### config.mk
export PLATFORM = ihp-sg13g2
export DESIGN_NAME = alu_issue_unit
export DESIGN_NICKNAME = d
export VERILOG_FILES = /design/src/rtl/alu_pkg.sv /design/src/rtl/alu_regfile.sv /design/src/rtl/alu_issue_unit.sv
export SDC_FILE = /design/constraint.sdc
export NUM_CORES = 1
export LEC_CHECK = 0
export BUFFER_PORTS_ARGS = -buffer_cell sg13g2_buf_4
export CORE_MARGIN = 20
export CORE_UTILIZATION = 60
export CTS_BUF_LIST = sg13g2_buf_4
export DETAILED_ROUTE_END_ITERATION = 10
export GPL_ROUTABILITY_DRIVEN = 0
export PLACE_DENSITY = 0.89
export SKIP_CTS_REPAIR_TIMING = 1
export SYNTH_ARGS = -nofsm -noshare
export SYNTH_HDL_FRONTEND = slang
export SYNTH_SLANG_ARGS = --single-unit
### constraint.sdc
create_clock -name clk -period 2.49 [get_ports clk]
set_input_delay 0.249 -clock clk [delete_from_list [all_inputs] [get_ports clk]]
set_output_delay 0.249 -clock clk [all_outputs]
set_load 0.03 [all_outputs]
### src/rtl/alu_pkg.sv
// Shared definitions for the ALU issue unit: ALU opcodes, instruction func
// encodings, FSM states and the func-to-ALU-control decode.
package alu_pkg;

  localparam int NREGS  = 8;
  localparam int REG_W  = $clog2(NREGS);
  localparam int DATA_W = 32;
  localparam int IMM_W  = 16;

  localparam logic [1:0] OP_AND    = 2'b00;
  localparam logic [1:0] OP_OR     = 2'b01;
  localparam logic [1:0] OP_ADDSUB = 2'b10;
  localparam logic [1:0] OP_SLT    = 2'b11;

  localparam logic [2:0] FN_AND = 3'b000;
  localparam logic [2:0] FN_OR  = 3'b001;
  localparam logic [2:0] FN_ADD = 3'b010;
  localparam logic [2:0] FN_SUB = 3'b011;
  localparam logic [2:0] FN_SLT = 3'b100;
  localparam logic [2:0] FN_LI  = 3'b101;

  typedef enum logic [1:0] {
    IDLE,
    EXEC,
    WB
  } state_t;

  typedef struct packed {
    logic [1:0] op;
    logic       sub;
  } alu_ctrl_t;

  function automatic logic fn_legal(input logic [2:0] fn);
    return fn <= FN_LI;
  endfunction

  // LI has no ALU meaning; it gets the harmless AND encoding.
  function automatic alu_ctrl_t decode_func(input logic [2:0] fn);
    alu_ctrl_t ctrl;
    ctrl.op  = OP_AND;
    ctrl.sub = 1'b0;
    case (fn)
      FN_OR:   ctrl.op = OP_OR;
      FN_ADD:  ctrl.op = OP_ADDSUB;
      FN_SUB:  begin ctrl.op = OP_ADDSUB; ctrl.sub = 1'b1; end
      FN_SLT:  begin ctrl.op = OP_SLT;    ctrl.sub = 1'b1; end
      default: ctrl.op = OP_AND;
    endcase
    return ctrl;
  endfunction

endpackage

### src/rtl/alu_regfile.sv
// NREGS x 32 register file: two async operand read ports, one debug read port,
// one synchronous write port; register 0 is hardwired to zero.
module alu_regfile #(
  parameter int NREGS = 8
) (
  input  logic                     clk,
  input  logic                     rst_n,
  input  logic [$clog2(NREGS)-1:0] rs_addr,
  input  logic [$clog2(NREGS)-1:0] rt_addr,
  input  logic [$clog2(NREGS)-1:0] dbg_addr,
  output logic [31:0]              rs_data,
  output logic [31:0]              rt_data,
  output logic [31:0]              dbg_data,
  input  logic                     we,
  input  logic [$clog2(NREGS)-1:0] wr_addr,
  input  logic [31:0]              wr_data
);

  logic [31:0] regs [NREGS];

  always_ff @(posedge clk or negedge rst_n) begin
    if (!rst_n) begin
      for (int i = 0; i < NREGS; i++) regs[i] <= '0;
    end else if (we && (wr_addr != '0)) begin
      regs[wr_addr] <= wr_data;
    end
  end

  assign rs_data  = (rs_addr  == '0) ? '0 : regs[rs_addr];
  assign rt_data  = (rt_addr  == '0) ? '0 : regs[rt_addr];
  assign dbg_data = (dbg_addr == '0) ? '0 : regs[dbg_addr];

endmodule

### src/rtl/alu_issue_unit.sv
// Issue stage for the 32-bit AND/OR/ADD/SUB/SLT ALU: accepts one register-form
// instruction at a time, drives registered ALU operands, writes the result back.
module alu_issue_unit
  import alu_pkg::*;
#(
  parameter int NREGS = alu_pkg::NREGS,
  parameter int IMM_W = alu_pkg::IMM_W
) (
  input  logic                     clk,
  input  logic                     rst_n,
  input  logic                     in_valid,
  output logic                     in_ready,
  input  logic [2:0]               in_func,
  input  logic [$clog2(NREGS)-1:0] in_rd,
  input  logic [$clog2(NREGS)-1:0] in_rs,
  input  logic [$clog2(NREGS)-1:0] in_rt,
  input  logic [IMM_W-1:0]         in_imm,
  output logic [31:0]              alu_a,
  output logic [31:0]              alu_b,
  output logic [1:0]               alu_op,
  output logic                     alu_sub,
  input  logic [31:0]              alu_out,
  output logic                     wb_valid,
  output logic [$clog2(NREGS)-1:0] wb_rd,
  output logic [31:0]              wb_data,
  output logic                     err,
  input  logic [$clog2(NREGS)-1:0] dbg_addr,
  output logic [31:0]              dbg_data
);

  localparam int IDX_W = $clog2(NREGS);

  state_t           state, next_state;
  logic [IDX_W-1:0] rd_q;
  logic [2:0]       func_q;
  logic [IMM_W-1:0] imm_q;
  logic [31:0]      result_q;
  logic [31:0]      rs_data, rt_data;
  logic             accept, legal;
  alu_ctrl_t        ctrl;

  alu_regfile #(.NREGS(NREGS)) u_regfile (
    .clk      (clk),
    .rst_n    (rst_n),
    .rs_addr  (in_rs),
    .rt_addr  (in_rt),
    .dbg_addr (dbg_addr),
    .rs_data  (rs_data),
    .rt_data  (rt_data),
    .dbg_data (dbg_data),
    .we       (wb_valid),
    .wr_addr  (rd_q),
    .wr_data  (result_q)
  );

  // Ready is gated by reset so the source never sees a ready while held in reset.
  assign in_ready = rst_n && (state == IDLE);
  assign accept   = in_valid && in_ready;
  assign legal    = fn_legal(in_func);
  assign ctrl     = decode_func(in_func);

  assign wb_valid = (state == WB);
  assign wb_rd    = rd_q;
  assign wb_data  = result_q;

  always_ff @(posedge clk or negedge rst_n) begin
    if (!rst_n) state <= IDLE;
    else        state <= next_state;
  end

  always_comb begin
    next_state = state;
    case (state)
      IDLE:    if (accept && legal) next_state = EXEC;
      EXEC:    next_state = WB;
      WB:      next_state = IDLE;
      default: next_state = IDLE;
    endcase
  end

  // An illegal func only raises err; every other register keeps its value.
  always_ff @(posedge clk or negedge rst_n) begin
    if (!rst_n) begin
      alu_a    <= '0;
      alu_b    <= '0;
      alu_op   <= '0;
      alu_sub  <= 1'b0;
      rd_q     <= '0;
      func_q   <= '0;
      imm_q    <= '0;
      result_q <= '0;
      err      <= 1'b0;
    end else begin
      err <= accept && !legal;
      if (accept && legal) begin
        alu_a   <= rs_data;
        alu_b   <= rt_data;
        alu_op  <= ctrl.op;
        alu_sub <= ctrl.sub;
        rd_q    <= in_rd;
        func_q  <= in_func;
        imm_q   <= in_imm;
      end
      if (state == EXEC) begin
        result_q <= (func_q == FN_LI) ? {{(32-IMM_W){1'b0}}, imm_q} : alu_out;
      end
    end
  end

endmodule

Word-level counts from Yosys, hierarchy flattened
Cells that the tools add are included.
{"block": "totals", "reg_bits": 380, "latch_bits": 0, "ramBits": 0, "mem_bits_ro": 0, "inputBits": 66, "out_inout_bits": 137, "elab_cells": 70, "mem_count": 0}
{"block": "op_classes", "add_sub_neg": 0, "n_mul": 0, "div": 0, "n_lt_le_gt_ge": 6, "n_eq_ne": 8, "n_shift": 0, "n_mux": 20, "bitwise_logic": 4, "reduce_logical": 14}
{"operator": "$mux 32", "n": 11}
{"operator": "$bmux 32 s3", "n": 3}
{"operator": "$bwmux 256", "n": 1}
{"operator": "$demux 32 s3", "n": 1}
{"operator": "$ge 4x4->1 const B", "n": 4}
{"operator": "$not 3->4", "n": 4}
{"operator": "$logic_not 3->1", "n": 3}
{"operator": "$eq 3x2->1 const B", "n": 2}
{"operator": "$eq 3x3->1 const B", "n": 2}
{"operator": "$logic_and 1x1->1", "n": 6}
{"operator": "$pmux 2 s3", "n": 1}
{"operator": "$lt 4x1->1 const B", "n": 1}
{"operator": "$pmux 2 s2", "n": 1}
{"operator": "$reduce_or 2->1", "n": 2}
{"operator": "$eq 3x1->1 const B", "n": 1}
{"operator": "$le 3x3->1 const B", "n": 1}
{"operator": "$reduce_bool 3->1", "n": 1}
{"operator": "$eq 2x1->1 const B", "n": 1}
{"operator": "$eq 2x2->1 const B", "n": 1}
{"operator": "$logic_not 2->1", "n": 1}
{"operator": "$mux 2", "n": 1}
{"operator": "$ne 2x1->1 const B", "n": 1}
{"operator": "$logic_not 1->1", "n": 1}
{"operator": "$mux 1", "n": 1}

Longest topological paths before layout
Gate-level depths: netlist (run 1).
{"block": "logic_depth", "depth_word": 6, "depth_mapped": 8, "ltp_nobuf": 5}

Modules after synthesis
Synthesis (run 1) repeated with hierarchy kept, for this count alone.
{"block": "unflattened", "cells_unflattened": 1652, "area_unflattened_um2": 34756.6}
{"module": "alu_regfile", "instances": 1, "cells_each": 1310, "area_each_um2": 25416.1}
{"module": "alu_issue_unit", "instances": 1, "cells_each": 342, "area_each_um2": 9340.5}

Worst setup path before layout (run 1)
OpenSTA, ideal clock, no wires.
{"block": "synth_path", "path_type": "input to output", "from": "input dbg_addr[2]", "to": "output dbg_data[10]", "arrival_time_ps": 1038, "required_time_ps": 2241, "path_slack_ps": 1203, "cell_stages": 6, "cell_sequence": "buf_2 > buf_4 > buf_2 > mux2_1 > a221oi_1 > a21oi_1"}
{"block": "synth_via", "elab_chain_len": 5, "word_cells_on_any_way": 6, "cone_classes": "mux (4); bitwise (1); reduce/logical (1)"}
{"element": "start, declared", "line_no": "alu_issue_unit.sv:27", "text": "input logic [$clog2(NREGS)-1:0] dbg_addr,"}
{"element": "$not 3->4 (not written as such)", "line_no": "alu_regfile.sv:31", "text": "assign dbg_data = (dbg_addr == '0) ? '0 : regs[dbg_addr];"}
{"element": "$bmux 32 s3", "line_no": "alu_regfile.sv:31"}
{"element": "$mux 32 (not written as such) (2 in series)", "line_no": "alu_regfile.sv:31"}
{"element": "$mux 32 *", "line_no": "alu_regfile.sv:31"}
{"element": "end, declared", "line_no": "alu_issue_unit.sv:28", "text": "output logic [31:0] dbg_data"}
Every way passes the cells marked *; elsewhere a longest branch is shown, timed or not. The select of a mux whose other input is x is not followed.

Final worst setup path (run 1)
{"block": "layout_path", "from": "register state[0]", "to": "register u_regfile.regs[180] (netlist name)"}
{"block": "layout_via", "elab_chain_len": 2}
{"element": "start, declared", "line_no": "alu_issue_unit.sv:33", "text": "state_t state, next_state;"}
{"element": "start signal, assigned", "line_no": "alu_issue_unit.sv:68", "text": "else state <= next_state;"}
{"element": "$eq 2x2->1", "line_no": "alu_issue_unit.sv:62", "text": "assign wb_valid = (state == WB);"}
{"element": "$logic_and 1x1->1", "line_no": "alu_regfile.sv:24", "text": "end else if (we && (wr_addr != '0)) begin"}
{"element": "end signal, assigned by index", "line_no": "alu_regfile.sv:25", "text": "regs[wr_addr] <= wr_data;"}
{"element": "end, declared", "line_no": "alu_regfile.sv:19", "text": "logic [31:0] regs [NREGS];"}
Every way passes these cells.
A chain may end at the register's enable or synchronous reset.

==> results.ini, run 1 <==
[status]
status=complete, but fails checks
violations=max-fanout violations

[timing]
period_share_pct=76.1
tns_ps=0
setup_violations=0
fmax_mhz=528
finalCriticalPeriod_ps=1900
fin_skew_ps=22.0
rsz0062_at_grt=false
max_slew.worst_pin.slew_ps=976
drv_fanout=1
maxSlewViolCount=0
hold_slack_ps=50.5
hold_viol=0
slew_headroom_pct=61.1

[grt]
grt_use_total_pct=12.6
grt_pass1_vias=14828
grtUsagemetal4_pct=0.769
antenna_found_initial=0
metal2_usage_pct=31.1
grtUsagemetal3_pct=19.9
grt_pass1_wl_mm=117
grt_max_degree=17
grt.busiest_layer=Metal2
grt_overflow=0

[final_layout]
stdcell_count=2069
nFillCells=2412
nets=2105
layout-drive-gt1-share_pct=16.9
antennaDiodeCount=0
finalInstanceArea_mm2=0.0395
syn2layout_area_growth_pct=12.1

[setup_path]
cp_cell_sequence=nand2b_2 > nor3_1 > buf_1 > mux2_1
critPathTopFamily=simple AND/OR/NAND/NOR gates
crit_type=reg2reg
worst_setup_path_start_kind=register
cpMaxStageDelayCell=nor3_1
critPathCaptureType=register
critical_path_required_ps=2790
crit_arrival_ps=2200
rrSetupSlack_ps=590
cp_max_fo=7
startpoint=state[0]
slowest_delay_ps=780
path_buf_inv=1
r2r-start=state[0]

[clock_network]
clkTransAtPathRegs_ps=50
numCtsBuffers=75
numClockSinks=348
clock-root-buffer=buf_4
cts_tree=done
clock_latency_ps=430
clockBufferDepth=3
htree_num_levels=4

[power]
p_leak_nw=1450
power_density_mw_per_mm2=504
ir_drop_v=0.00633

[yosys]
yosys.area.top_type=dfrbpq_1
syn_nets=1695
avgSynthCellArea_um2=21.6
ys_top_cells_by_area=dfrbpq_1, mux2_1, a221oi_1
synth_ff_type=dfrbpq_1
synth_commonest_cells=mux2_1, dfrbpq_1, o21ai_1
ys_ff_latch=348
ys_types=35
seq_area_frac_synth_pct=48.4
synthCells=1629
synth_top_cell_area_share_pct=48.4
synth.most_common_cell=mux2_1
synth_area_mm2=0.0352
synth_warnings=1

[routing]
drtIter0Drc=1316
vias=15265
drtPass1Iterations=5
wl_per_cell_um=38.8
viasPerCell=7.38
wirelength_mm=80.4
drc=0
final_antenna_net_count=0

[floorplan]
core_mm2=0.0576
io_pins=203
die_w_um=282
die_h_um=282
die_area_mm2=0.0797
rows=63
start_util_pct=61.1
n_tap_cell=0

[place]
port_buffers=202
hpwl_mm=60.6
place_area_mm2=0.0375
numPlacedInstances=1923

[flow_run]
drv_cap=0

[hold_path]
min-delay-start=in_func[0]
hold_class=in2reg

==> flip-flops by register name, summed over array words and instances, names as in the netlist <==
name	cells
alu_sub	1
err	1
wb_rd	3
wb_data	32
alu_a	32
state	2
alu_op	2
func_q	3
imm_q	16
alu_b	32
u_regfile.regs	224
==> per-layer routing <==
| metal | routed length [um] | up-vias |
|---|---|---|
| Metal5 | 186 | - |
| Metal4 | 5820 | 17 |
| Metal3 | 35400 | 867 |
| Metal2 | 39000 | 7266 |
| Metal1 | - | 7115 |
==> path summary, 6_finish.rpt <==
kind | endpoint | cells past startpoint
setup / recovery | u_regfile.regs[180] | 4
hold / removal | func_q[0] | 3
setup reg to reg | u_regfile.regs[180] | 4
hold reg to reg | wb_data[5] | 2
max in group asynchronous | u_regfile.regs[119] | 6
min in group asynchronous | u_regfile.regs[101] | 2
==> kinds of logic (layout without fill, tap and decap cells) <==
logic type      after synthesis  after routing  synth area share [%]
compound gates              352            352                  10.9
buf+inv                     270            710                  8.97
mux                         496            496                  27.7
xor+xnor                      1              1                0.0412
simple gates                162            162                  4.02
flops                       348            348                  48.4
==> stage by stage <==
| step | total power (W) | util (%) | worst slack (ps) |
|---|---|---|---|
| global placement | 0.0170 | 65.1 | 582 |
| floorplan | 0.0152 | - | 1200 |
| finish | 0.0199 | 68.5 | 595 |
| CTS | 0.0198 | 67.4 | 558 |
| detailed placement | 0.0173 | 65.1 | 571 |
| global route | 0.0206 | 68.5 | 447 |
==> cells in the final DEF, fill, tap and decap left out, drive strengths merged <==
cell         Yosys  routed
a21o             2       2
a21oi           76      76
a221oi          93      93
a22oi           65      65
and2            20      20
and3             2       2
buf            186     561
dfrbpq         348     348
dlygate4sd3      0      39
inv             84     110
mux2           461     461
mux4            35      35
nand2           25      25
nand2b          39      39
nand3           17      17
nand3b           1       1
nand4            1       1
nor2            38      38
nor2b           11      11
nor3             6       6
nor4             2       2
o21ai          116     116
xor2             1       1
==> cell type report <==
class                      count  area (um2)  area share [%]
timing repair buffer         519        5610            14.2
clock buffer                  81        1180            2.98
sequential                   348       17000            43.2
clock inverter                26         163           0.414
inverter                      84         466            1.18
multi-input combinational   1011       15000            38.0
==> power breakdown <==
part	total (W)	internal, W	switching [W]
Clock	0.00261	0.00123	0.00138
Combinational	0.00525	0.00293	0.00232
Sequential	0.0120	0.0106	0.00146
==> worst min-delay path: cells and delay by family <==
kind | cells | cell delay (ps)
compound gates | 1 | 70
buf+inv | 2 | 120
(Power assumes the default switching activity.)
==> run 2, diff against run 1 <==
--- a/config.mk
+++ b/config.mk
@@ -7,11 +7,11 @@
 export LEC_CHECK = 0
 export BUFFER_PORTS_ARGS = -buffer_cell sg13g2_buf_4
 export CORE_MARGIN = 20
-export CORE_UTILIZATION = 60
+export CORE_UTILIZATION = 54
 export CTS_BUF_LIST = sg13g2_buf_4
 export DETAILED_ROUTE_END_ITERATION = 10
 export GPL_ROUTABILITY_DRIVEN = 0
-export PLACE_DENSITY = 0.89
+export PLACE_DENSITY = 0.85
 export SKIP_CTS_REPAIR_TIMING = 1
 export SYNTH_ARGS = -nofsm -noshare
 export SYNTH_HDL_FRONTEND = slang
==> constraint.sdc (replaced) <==
create_clock -name clk -period 1.7 [get_ports clk]
set_input_delay 0.17 -clock clk [delete_from_list [all_inputs] [get_ports clk]]
set_output_delay 0.17 -clock clk [all_outputs]
set_load 0.03 [all_outputs]
==> run 2 against run 1 <==
Net effect: the flow still finishes with violations (max-fanout violations); register-to-register slack worse by 410 ps; combinational power up 48%; clock-buffer cell count unchanged; utilization down 5.0 points; first-iteration DRC count down 15%; critical endpoint is now u_regfile.regs[72].
==> results.ini, run 2 (same netlist as run 1, synthesis figures left out) <==
[grt]
grt_overflow=0
grt_max_degree=17
antenna_found_initial=0
grt_use_total_pct=11.9
grt_pass1_wl_mm=121
grt_pass1_vias=15332

[final_layout]
finalInstanceArea_mm2=0.0404
final_common_cell=mux2_1
antennaDiodeCount=0
largest_register_ffs=224
layout-drive-gt1-share_pct=18.6
final_cell_mix=mux2_1, dfrbpq_1, buf_4, buf_1, o21ai_1
top_register=u_regfile.regs
syn2layout_area_growth_pct=14.8
nets=2168

[setup_path]
critPathTopFamily=simple AND/OR/NAND/NOR gates
path_buf_inv=2
critPathCaptureType=register
worst_setup_path_start_kind=register
crit_type=reg2reg
critical_path_required_ps=2020
cpMaxStageDelayCell=nor2_2
cp_max_fo=8
slowest_delay_ps=410
cp_cell_sequence=nand2b_2 > inv_4 > nand2_2 > nor2_2 > buf_2 > mux2_1
crit_arrival_ps=1840

[floorplan]
start_util_pct=55.4
io_pins=203
n_tap_cell=0
die_area_mm2=0.0872
core_mm2=0.0636
die_h_um=295
rows=66
die_w_um=295

[clock_network]
clockBufferDepth=3
clock-root-buffer=buf_4
numClockSinks=348
cts_tree=done
numCtsBuffers=77
clkTransAtPathRegs_ps=40
htree_num_levels=4
clock_latency_ps=450

[timing]
slew_headroom_pct=80.7
hold_viol=0
setup_violations=0
tns_ps=0
maxSlewViolCount=0
fin_skew_ps=30.1
hold_slack_ps=45.1
drv_fanout=1
fmax_mhz=658
finalCriticalPeriod_ps=1520
rsz0062_at_grt=false
period_share_pct=89.4
max_slew.worst_pin.slew_ps=484

[power]
power_density_mw_per_mm2=727
power_w=0.0294
ir_drop_v=0.00843
p_leak_nw=1770

[routing]
vias=15436
wl_per_cell_um=38.8
drtIter0Drc=1114
viasPerCell=7.21
final_antenna_net_count=0
drc=0
drtPass1Iterations=5
wirelength_mm=83.2

[place]
place_area_mm2=0.0380
port_buffers=202
hpwl_mm=62.3

[flow_run]
drv_cap=0

[hold_path]
hold_class=in2reg

[status]
violations=max-fanout violations
status=complete, but fails checks

run 2: worst min-delay path, delay by kind of cell:
| family | cells | cell delay (ps) |
|---|---|---|
| AOI/OAI and AO/OA | 3 | 140 |
| and+or+nand+nor | 1 | 40 |
| buffers and inverters | 1 | 90 |
run 2: worst paths after layout:
path                                 start                  end  slack (ps)  depth (start not counted)
worst max-delay path              state[0]   u_regfile.regs[72]         180                          6
worst max register to register    state[0]   u_regfile.regs[72]         180                          6
min in group asynchronous            rst_n          wb_data[10]         120                          2
worst min-delay path              in_rs[1]             alu_a[0]          50                          5
worst min register to register  wb_data[6]           wb_data[6]         280                          2
max in group asynchronous            rst_n  u_regfile.regs[200]         730                          5
run 2: power by group:
group	internal (W)	switching, W	total (W)
Clock	0.00184	0.00210	0.00394
Sequential	0.0155	0.00216	0.0177
Combinational	0.00435	0.00343	0.00778
Total	0.0217	0.00769	0.0294
run 2: area by class of cell:
type                    count  area (um2)
fillers                  2860       23200
flip-flops and latches    348       17000
multi-input cells        1011       15000
repair buffers            580        6470
clock buffers              81        1180
inverters                  84         466
clock inverters            38         247
run 2: per-stage QoR:
stage	std cells	utilization, %	setup WS, ps
2_1_floorplan	1629	-	561
4_1_cts	2083	62.0	194
3_5_place_dp	1964	59.8	237
6_report	2142	63.6	181
5_1_grt	2142	63.6	121
3_3_place_gp	1964	59.8	273
run 2: per-layer routing:
| layer | global-route usage [%] | vias up | wire [um] |
|---|---|---|---|
| Metal4 | 0.638 | 19 | 5350 |
| Metal5 | 0 | - | 119 |
| Metal3 | 19.0 | 818 | 36600 |
| Metal2 | 28.9 | 7335 | 41100 |
| Metal1 | - | 7264 | - |
